File: src/rtl/ece453_avalon_master_pkg.sv
// Shared types and constants for the ece453 Avalon-MM master: FSM encoding,
// response error codes and the ece453 slave register map.
package ece453_avalon_master_pkg;

    typedef enum logic [2:0] {
        IDLE    = 3'd0,
        WRITE   = 3'd1,
        READ    = 3'd2,
        RD_WAIT = 3'd3,
        RESP    = 3'd4
    } state_t;

    localparam logic RSP_ERR_NONE    = 1'b0;
    localparam logic RSP_ERR_TIMEOUT = 1'b1;

    localparam logic [4:0] DEV_ID_ADDR   = 5'd0;
    localparam logic [4:0] GPIO_IN_ADDR  = 5'd1;
    localparam logic [4:0] GPIO_OUT_ADDR = 5'd2;
    localparam logic [4:0] CONTROL_ADDR  = 5'd3;
    localparam logic [4:0] IM_ADDR       = 5'd4;
    localparam logic [4:0] IRQ_ADDR      = 5'd5;

    localparam logic [31:0] DEV_ID_VALUE = 32'hECE4_5318;

    // One extra bit above $clog2 so a counter can hold its terminal value.
    function automatic int cnt_width(input int n);
        return $clog2(n) + 1;
    endfunction

endpackage

File: src/rtl/ece453_avalon_master_if.sv
// Avalon-MM bus between the ece453 master and a register slave.
interface ece453_avalon_master_if #(
    parameter int ADDR_W = 5,
    parameter int DATA_W = 32
) ();
    logic [ADDR_W-1:0]   master_address;
    logic                master_read;
    logic                master_write;
    logic [DATA_W-1:0]   master_writedata;
    logic [DATA_W/8-1:0] master_byteenable;
    logic [DATA_W-1:0]   master_readdata;
    logic                master_waitrequest;

    modport master (
        output master_address, master_read, master_write,
        output master_writedata, master_byteenable,
        input  master_readdata, master_waitrequest
    );

    modport slave (
        input  master_address, master_read, master_write,
        input  master_writedata, master_byteenable,
        output master_readdata, master_waitrequest
    );
endinterface

File: src/rtl/ece453_avm_counter.sv
// Loadable saturating up-counter with clear, enable and terminal-count compare.
module ece453_avm_counter #(
    parameter int WIDTH = 4
) (
    input  logic             clk,
    input  logic             srst,
    input  logic             clr,
    input  logic             load,
    input  logic             en,
    input  logic [WIDTH-1:0] load_value,
    input  logic [WIDTH-1:0] tc_value,
    output logic             at_tc
);
    logic [WIDTH-1:0] count_q, count_d;

    always_comb begin
        count_d = count_q;
        if (clr) begin
            count_d = '0;
        end else if (load) begin
            count_d = load_value;
        end else if (en && (count_q != '1)) begin
            count_d = count_q + 1'b1;
        end
    end

    always_ff @(posedge clk) begin
        if (srst) begin
            count_q <= '0;
        end else begin
            count_q <= count_d;
        end
    end

    assign at_tc = (count_q == tc_value);
endmodule

File: src/rtl/ece453_avalon_master.sv
// Avalon-MM master: turns valid/ready commands into single Avalon transfers
// and returns one response per command, with a waitrequest timeout.
module ece453_avalon_master
    import ece453_avalon_master_pkg::*;
#(
    parameter int ADDR_W         = 5,
    parameter int DATA_W         = 32,
    parameter int READ_LATENCY   = 1,
    parameter int TIMEOUT_CYCLES = 255
) (
    input  logic                clk,
    input  logic                reset,
    input  logic                cmd_valid,
    output logic                cmd_ready,
    input  logic                cmd_write,
    input  logic [ADDR_W-1:0]   cmd_address,
    input  logic [DATA_W-1:0]   cmd_writedata,
    input  logic [DATA_W/8-1:0] cmd_byteenable,
    output logic                rsp_valid,
    input  logic                rsp_ready,
    output logic [DATA_W-1:0]   rsp_readdata,
    output logic                rsp_error,
    output logic                busy,
    ece453_avalon_master_if.master avm
);
    localparam int WAIT_W  = cnt_width(TIMEOUT_CYCLES);
    localparam int WAIT_TC = (TIMEOUT_CYCLES > 0) ? TIMEOUT_CYCLES - 1 : 0;
    localparam int LAT_W   = cnt_width(READ_LATENCY);

    state_t              state_q, state_d;
    logic [ADDR_W-1:0]   addr_q, addr_d;
    logic [DATA_W-1:0]   wdata_q, wdata_d;
    logic [DATA_W/8-1:0] be_q, be_d;
    logic [DATA_W-1:0]   rdata_q, rdata_d;
    logic                err_q, err_d;

    logic wait_clr, wait_en, wait_at_tc;
    logic lat_load, lat_en, lat_at_tc;
    logic timeout_hit;

    ece453_avm_counter #(.WIDTH(WAIT_W)) u_wait_cnt (
        .clk        (clk),
        .srst       (reset),
        .clr        (wait_clr),
        .load       (1'b0),
        .en         (wait_en),
        .load_value ('0),
        .tc_value   (WAIT_W'(WAIT_TC)),
        .at_tc      (wait_at_tc)
    );

    ece453_avm_counter #(.WIDTH(LAT_W)) u_lat_cnt (
        .clk        (clk),
        .srst       (reset),
        .clr        (1'b0),
        .load       (lat_load),
        .en         (lat_en),
        .load_value (LAT_W'(1)),
        .tc_value   (LAT_W'(READ_LATENCY)),
        .at_tc      (lat_at_tc)
    );

    // The stall counter holds the cycles already stalled, so this cycle is the
    // TIMEOUT_CYCLES-th stalled one when it reads TIMEOUT_CYCLES-1.
    assign timeout_hit = (TIMEOUT_CYCLES != 0) && avm.master_waitrequest && wait_at_tc;
    assign wait_en     = ((state_q == WRITE) || (state_q == READ)) && avm.master_waitrequest;
    assign lat_en      = (state_q == RD_WAIT);

    always_comb begin
        state_d  = state_q;
        addr_d   = addr_q;
        wdata_d  = wdata_q;
        be_d     = be_q;
        rdata_d  = rdata_q;
        err_d    = err_q;
        wait_clr = 1'b0;
        lat_load = 1'b0;
        unique case (state_q)
            IDLE: begin
                if (cmd_valid && cmd_ready) begin
                    addr_d   = cmd_address;
                    wdata_d  = cmd_writedata;
                    be_d     = cmd_byteenable;
                    wait_clr = 1'b1;
                    state_d  = cmd_write ? WRITE : READ;
                end
            end
            WRITE: begin
                if (!avm.master_waitrequest) begin
                    rdata_d = '0;
                    err_d   = RSP_ERR_NONE;
                    state_d = RESP;
                end else if (timeout_hit) begin
                    rdata_d = '0;
                    err_d   = RSP_ERR_TIMEOUT;
                    state_d = RESP;
                end
            end
            READ: begin
                if (!avm.master_waitrequest) begin
                    if (READ_LATENCY == 0) begin
                        rdata_d = avm.master_readdata;
                        err_d   = RSP_ERR_NONE;
                        state_d = RESP;
                    end else begin
                        lat_load = 1'b1;
                        state_d  = RD_WAIT;
                    end
                end else if (timeout_hit) begin
                    rdata_d = '0;
                    err_d   = RSP_ERR_TIMEOUT;
                    state_d = RESP;
                end
            end
            RD_WAIT: begin
                // Counter reads N in the N-th cycle after the acceptance cycle.
                if (lat_at_tc) begin
                    rdata_d = avm.master_readdata;
                    err_d   = RSP_ERR_NONE;
                    state_d = RESP;
                end
            end
            RESP: begin
                if (rsp_ready) begin
                    state_d = IDLE;
                end
            end
            default: state_d = IDLE;
        endcase
    end

    always_ff @(posedge clk) begin
        if (reset) begin
            state_q <= IDLE;
            addr_q  <= '0;
            wdata_q <= '0;
            be_q    <= '0;
            rdata_q <= '0;
            err_q   <= 1'b0;
        end else begin
            state_q <= state_d;
            addr_q  <= addr_d;
            wdata_q <= wdata_d;
            be_q    <= be_d;
            rdata_q <= rdata_d;
            err_q   <= err_d;
        end
    end

    // Reset gates cmd_ready so every output is 0 while reset is held.
    assign cmd_ready    = (state_q == IDLE) && !reset;
    assign busy         = (state_q != IDLE);
    assign rsp_valid    = (state_q == RESP);
    assign rsp_readdata = rdata_q;
    assign rsp_error    = err_q;

    assign avm.master_write      = (state_q == WRITE);
    assign avm.master_read       = (state_q == READ);
    assign avm.master_address    = ((state_q == WRITE) || (state_q == READ)) ? addr_q : '0;
    assign avm.master_writedata  = (state_q == WRITE) ? wdata_q : '0;
    assign avm.master_byteenable = (state_q == WRITE) ? be_q :
                                   (state_q == READ)  ? '1   : '0;
endmodule
File: src/flat_wrapper.sv
// flat-port wrapper written by rule: the top's interface ports become plain ports
module ece453_avalon_master_flat import ece453_avalon_master_pkg::*;
#(
    parameter int ADDR_W         = 5,
    parameter int DATA_W         = 32,
    parameter int READ_LATENCY   = 1,
    parameter int TIMEOUT_CYCLES = 255
)
  (clk, reset, cmd_valid, cmd_ready, cmd_write, cmd_address, cmd_writedata, cmd_byteenable, rsp_valid, rsp_ready, rsp_readdata, rsp_error, busy, avm_master_address, avm_master_read, avm_master_write, avm_master_writedata, avm_master_byteenable, avm_master_readdata, avm_master_waitrequest);
  ece453_avalon_master_if #(.ADDR_W(ADDR_W), .DATA_W(DATA_W)) avm_i ();
  input  logic clk;
  input  logic reset;
  input  logic cmd_valid;
  output logic cmd_ready;
  input  logic cmd_write;
  input  logic [ADDR_W-1:0] cmd_address;
  input  logic [DATA_W-1:0] cmd_writedata;
  input  logic [DATA_W/8-1:0] cmd_byteenable;
  output logic rsp_valid;
  input  logic rsp_ready;
  output logic [DATA_W-1:0] rsp_readdata;
  output logic rsp_error;
  output logic busy;
  output wire logic [$bits(avm_i.master_address)-1:0] avm_master_address;
  output wire logic [$bits(avm_i.master_read)-1:0] avm_master_read;
  output wire logic [$bits(avm_i.master_write)-1:0] avm_master_write;
  output wire logic [$bits(avm_i.master_writedata)-1:0] avm_master_writedata;
  output wire logic [$bits(avm_i.master_byteenable)-1:0] avm_master_byteenable;
  input wire logic [$bits(avm_i.master_readdata)-1:0] avm_master_readdata;
  input wire logic [$bits(avm_i.master_waitrequest)-1:0] avm_master_waitrequest;
  assign avm_master_address = avm_i.master_address;
  assign avm_master_read = avm_i.master_read;
  assign avm_master_write = avm_i.master_write;
  assign avm_master_writedata = avm_i.master_writedata;
  assign avm_master_byteenable = avm_i.master_byteenable;
  assign avm_i.master_readdata = avm_master_readdata;
  assign avm_i.master_waitrequest = avm_master_waitrequest;
  ece453_avalon_master #(.ADDR_W(ADDR_W), .DATA_W(DATA_W), .READ_LATENCY(READ_LATENCY), .TIMEOUT_CYCLES(TIMEOUT_CYCLES)) u_core (.clk(clk), .reset(reset), .cmd_valid(cmd_valid), .cmd_ready(cmd_ready), .cmd_write(cmd_write), .cmd_address(cmd_address), .cmd_writedata(cmd_writedata), .cmd_byteenable(cmd_byteenable), .rsp_valid(rsp_valid), .rsp_ready(rsp_ready), .rsp_readdata(rsp_readdata), .rsp_error(rsp_error), .busy(busy), .avm(avm_i));
endmodule
File: config.mk
export PLATFORM = ihp-sg13g2
export DESIGN_NAME = ece453_avalon_master_flat
export DESIGN_NICKNAME = d
export VERILOG_FILES = /design/src/rtl/ece453_avalon_master_pkg.sv /design/src/rtl/ece453_avalon_master_if.sv /design/src/rtl/ece453_avm_counter.sv /design/src/rtl/ece453_avalon_master.sv /design/src/flat_wrapper.sv
export SDC_FILE = /design/constraint.sdc
export NUM_CORES = 1
export LEC_CHECK = 0
export BUFFER_PORTS_ARGS = -buffer_cell sg13g2_buf_2
export CELL_PAD_IN_SITES_DETAIL_PLACEMENT = 2
export CELL_PAD_IN_SITES_GLOBAL_PLACEMENT = 2
export CORE_MARGIN = 20
export CORE_UTILIZATION = 33
export CTS_CLUSTER_SIZE = 8
export DETAILED_ROUTE_END_ITERATION = 10
export PLACE_DENSITY_LB_ADDON = 0.1
export SLEW_MARGIN = 5
export SYNTH_ARGS = -nofsm -noshare
export SYNTH_HDL_FRONTEND = slang
export SYNTH_SLANG_ARGS = --single-unit
File: constraint.sdc
create_clock -name clk -period 1.15 [get_ports clk]
set_input_delay 0.23 -clock clk [delete_from_list [all_inputs] [get_ports clk]]
set_output_delay 0.23 -clock clk [all_outputs]
set_load 0.01 [all_outputs]
After elaboration in Yosys (flattened, before gate mapping)
Index checks and enable logic that the tools add are counted.
- div/mod/pow operators: 0
- bitwise logic cells: 1
- mux-type cells: 28
- shift-type cells: 0
- $lt $le $gt $ge: 0
- add/sub/neg operators: 2
- equality and inequality tests: 10
- multipliers: 0
- reduce and logical (&&, ||, !) cells: 16
- operator list (kind ; count):
    32-bit 2-to-1 mux ; 5
    32-bit one-hot mux with 3 select lines ; 1
    3-bit 2-to-1 mux ; 6
    3-bit one-hot mux with 5 select lines ; 1
    1-bit 2-to-1 mux ; 10
    9-bit by 1-bit adder with 9-bit output, second input constant ; 1
    9-bit by 8-bit equality test with 1-bit output, second input constant ; 1
    9-bit != test, second input constant ; 1
    4-bit 2-to-1 mux ; 2
    2-bit by 1-bit != test with 1-bit output, second input constant ; 4
    3-bit by 2-bit equality test with 1-bit output, second input constant ; 2
    1-bit logical AND ; 6
    3-bit AND reduction ; 2
    3-bit nonzero test ; 2
    5-bit 2-to-1 mux ; 1
    3-bit by 1-bit equality test with 1-bit output, second input constant ; 1
    3-bit equality test, second input constant ; 1
    3-bit zero test ; 1
    1-bit one-hot mux with 3 select lines ; 1
    2-bit 2-to-1 mux ; 1
    2-bit AND reduction ; 1
    2-bit nonzero test ; 1
    2-bit OR reduction ; 1
    1-bit adder, second input constant ; 1
    3 further kinds ; 3
- latch bits: 0
- register bits: 87
- input bits: 79
- bits in read-only memories: 0
- memories kept: 0
- output and inout port bits: 79
- logic and storage cells: 65
- RAM bits: 0

Depth between registers and ports, before layout
- depth after elaboration: 6
- depth in mapped cells: 8
- depth with buffers taken out: 4

Cells and area by module
Synthesis repeated with hierarchy kept, for this count alone.
- cells, all modules: 513
- area total of the unflattened synthesis: 8237.3 um^2
- modules (own cells, without submodules) (module ; times used ; seq. area each (um^2) ; cells an instance ; area each (um^2)):
    ece453_avalon_master ; 1 ; 3772.1 ; 426 ; 6972.7
    ece453_avm_counter (u_core.u_wait_cnt) ; 1 ; 440.9 ; 81 ; 1146.7
    ece453_avm_counter (u_core.u_lat_cnt) ; 1 ; 49.0 ; 6 ; 117.9

Least setup slack after synthesis
Ideal clock, no wire load.
- path kind: register to output
- from: register u_core.state_q[2]
- to: output avm_master_address[0]
- required time: 0.920 ns
- setup slack: 0.110 ns
- arrival time: 0.810 ns
- cell stages (with the launch flop): 7
- path through: dfrbpq_1 -> buf_8 -> nand2b_2 -> nor2_2 -> or2_1 -> buf_1 -> and2_1
- longest elaborated chain between the ends: 3
- elaborated cells on any way between the ends: 4
- those cells by class: eq/ne (2); mux (1); reduce/logical (1)
- ends and longest elaborated chain (element ; line ; RTL):
    from (decl) ; ece453_avalon_master.sv:30 ; state_t state_q, state_d;
    from (signal assigned) ; ece453_avalon_master.sv:141 ; state_q <= state_d;
    3-bit by 2-bit equality test with 1-bit output ; -- ;
    named net avm_master_read ; flat_wrapper.sv:25 ; output wire logic [$bits(avm_i.master_read)-1:0] avm_master_read;
    1-bit logical OR ; ece453_avalon_master.sv:159 ; assign avm.master_address = ((state_q == WRITE) || (state_q == READ)) ? addr_q : '0;
    5-bit 2-to-1 mux ; ece453_avalon_master.sv:159 ;
    to (decl) ; flat_wrapper.sv:24 ; output wire logic [$bits(avm_i.master_address)-1:0] avm_master_address;
The timed path passes the listed nets, and every way through them passes these cells.

Worst setup path in the final report
- from: register u_core.state_q[2]
- to: output avm_master_byteenable[3]
- longest elaborated chain between the ends: 3
- elaborated cells on any way between the ends: 4
- those cells by class: eq/ne (2); mux (2)
- ends and longest elaborated chain (element ; line ; RTL):
    3-bit by 2-bit equality test with 1-bit output ; ece453_avalon_master.sv:162 ; (state_q == READ) ? '1 : '0;
    4-bit 2-to-1 mux ; ece453_avalon_master.sv:162 ;
    4-bit 2-to-1 mux (*) ; ece453_avalon_master.sv:161 ; assign avm.master_byteenable = (state_q == WRITE) ? be_q :
    to (decl) ; flat_wrapper.sv:28 ; output wire logic [$bits(avm_i.master_byteenable)-1:0] avm_master_byteenable;
Every way passes the cells marked *; elsewhere a longest branch is shown, timed or not.

==> out/metrics.yaml <==
place_inst: 853
cts.clk_slew.worst_paths_ns: 0.03
p_int_uw: 6993
ys_ff_latch: 87
p_seq_share_pct: 50.0
antenna_found_initial: 0
core-area_sq_um: 25910
layout.nets: 994
boundaryPins: 158
drc: 0
hold_ws_ns: 0.07989
required_ns: 0.92
ant_nets: 0
fill_cells: 1602
grt_pass1_wl_microns: 38580
clockPowerShare_pct: 36.1
tapCellCount: 0
rsz0062_at_grt: "true"
cap_violations: 0
wl_per_cell_microns: 31.25
die_h_microns: 203.5
violations: "fanout limit, setup timing"
syn_area_per_cell_sq_um: 15.67
status: "complete, but fails checks"
switchingPower_uw: 1658
vias: 4997
pre_cts_slack_ns: -0.1138
totalWireLength_microns: 28810
diodes: 0
fmax_mhz: 738.9
critPathCaptureType: "primary output"
synth_top_cell_by_area: "dfrbpq_1"
grt_use_total_pct: 8.157
clock_skew_ns: 0.005418
drt_iter0_drc: 279
cts.htree.levels: 4
die_x_microns: 203.5
syn_inst: 563
rows: 42
dr.pass1.iters: 4
grt_overflow_total: 0
first_global_vias: 5240
slew_violations: 0
cts_tree: "built"
hold_viol_final: 0
p_total_uw: 8651
synth_top_area_share_pct: 48.32
viasPerCell: 5.420
min_period_ns: 1.353
fin_cells: 922
insertion_delay_ns: 0.30
initial_utilization_pct: 34.04
final_area_sq_um: 13900
die-area_sq_um: 41400
power_frac_comb_pct: 13.8
layout.cells.most_common_list: "buf_2 (181), tiehi (87), o21ai_1 (84)"
dpl_cell_area_sq_um: 11190
critical_path_arrival_ns: 1.12
drive_above_1_share_pct: 45.12
cts_inserted_buffers: 17
ys_seq_area_share_pct: 48.32
cts-root-buf: "buf_8"
tightest_slew_ns: 0.2789
ys_warn_count: 1
final_common_cell: "buf_2"
hold_class: "in -> reg"
ir_drop_uv: 22800
wl_metal2_microns: 17180
p_leak_uw: 0.8508
area_growth_syn_to_layout_pct: 57.64
maxSlewHeadroom_pct: 88.88
yosysUniqueCellTypes: 36
route.metal4.wl_microns: 385
place.detailed.hpwl_microns: 19900
synth_area_sq_um: 8820
fin_crit_sh_pct: 117.7
swShare_pct: 19.16
cp_max_fo: 8
finalSetupViolCount: 118
ys_top_cells_by_area: "dfrbpq_1 (48%), o21ai_1 (8.6%), nor3_1 (7.3%)"
crit_path_start_kind: "flip-flop"
grt_max_degree: 17
path_class: "reg -> out"
cts.sinks: 87
dr_wl_metal3_microns: 11240
gp_congestion: 0.5619
drv_fanout: 1
cts.path.max_buffers: 2
p_per_area_nw_per_um2: 622.2
setup_slack_ns: -0.2033
place.port_buffers: 157
per-stage QoR:
stage	utilization (%)	setup TNS [ns]
after floorplan	-	0
after global placement	43.18	-0.2460
after detailed placement	43.18	-1.995
after CTS	48.18	-8.322
after global routing	53.66	-19.42
final	53.66	-10.17
layout make-up:
cell class              instances  area (sq um)  share of cell area (%)
tie cells                      87         631.4                   4.541
clock inverters                 9         48.99                  0.3523
multi-input cells             384          4277                   30.76
clock buffers                  17         749.3                   5.390
inverters                      41         225.0                   1.618
repair buffers                297          3701                   26.62
flip-flops and latches         87          4271                   30.72
power by group through the flow:
stage                     registers, uW  logic, uW  clock network [uW]
after CTS                          4330        883                3170
after floorplan                    4340        508                   0
after global routing               4340       1280                3310
final                              4330       1200                3130
after detailed placement           4360        789                   0
after global placement             4360        762                   0
worst paths after layout:
path,slack (ns),startpoint,end,cells after the start
min,0.08,reset,u_core.rsp_error$_SDFFE_PP0P_,2
min reg2reg,0.29,u_core.addr_q[2]$_SDFFE_PP0P_,u_core.addr_q[2]$_SDFFE_PP0P_,2
max reg2reg,-0.18,u_core.state_q[0]$_SDFFE_PP0P_,u_core.u_wait_cnt.count_q[4]$_SDFFE_PP0P_,9
max,-0.20,u_core.state_q[2]$_SDFFE_PP0P_,avm_master_byteenable[3],6
critical path: stages (launching register included):
cell,delay [ns]
dfrbpq_2,0.19
nand2b_2,0.12
nor2_2,0.08
buf_8,0.10
buf_4,0.11
a21o_1,0.12
buf_2,0.09
state kept, by name (all words and copies together) (netlist names):
signal                     count
u_core.rsp_readdata           32
u_core.wdata_q                32
u_core.u_wait_cnt.count_q      9
u_core.addr_q                  5
u_core.be_q                    4
u_core.state_q                 3
u_core.rsp_error               1
u_core.u_lat_cnt.count_q       1
per-layer routing:
layer	track usage [%]	vias to the layer above
Metal5	0	-
Metal4	0	2
Metal3	12.20	60
Metal2	21.48	2366
Metal1	-	2569
cell usage after synthesis:
master    number
nand4_1        3
o21ai_1       84
and3_1         3
xnor2_1        1
nor2b_1        2
dfrbpq_1      87
inv_1         41
buf_8          7
xor2_1         1
nand2b_2       1
nand3_1        4
or3_1          4
a22oi_1        2
mux2_1         3
a21oi_1        8
tiehi          1
a221oi_1       2
buf_2         10
buf_4         16
buf_1         14
nand2_1       85
nor4_2         1
nor2_1        19
nor3_1        71
nor4_1         1
and2_1        41
nor2_2         1
a21o_1         4
a21oi_2       30
buf_16         3
or2_1          2
and4_2         1
nor3_2         1
nand2b_1       7
nand3b_1       1
and4_1         1
cells by family (layout without fill, tap and decap cells):
kind of cell	count (synthesis)	in the layout	share of synthesized area [%]
AOI/OAI and AO/OA	130	130	15.55
and+or+nand+nor	249	249	24.34
buffers and inverters	91	364	10.76
other	1	87	0.08229
xor gates and xnor gates	2	2	0.3292
muxes	3	3	0.6172
DFF	87	87	48.32
what timing repair did:
action | in CTS | in global routing
setup endpoints to repair | 76 | 104
gates cloned | 0 | 0
pin swaps | 16 | 108
resized for setup | 65 | 168
hold buffers | 0 | 0
setup buffers | 19 | 30
Note: power is estimated with default switching activity, not from simulation.
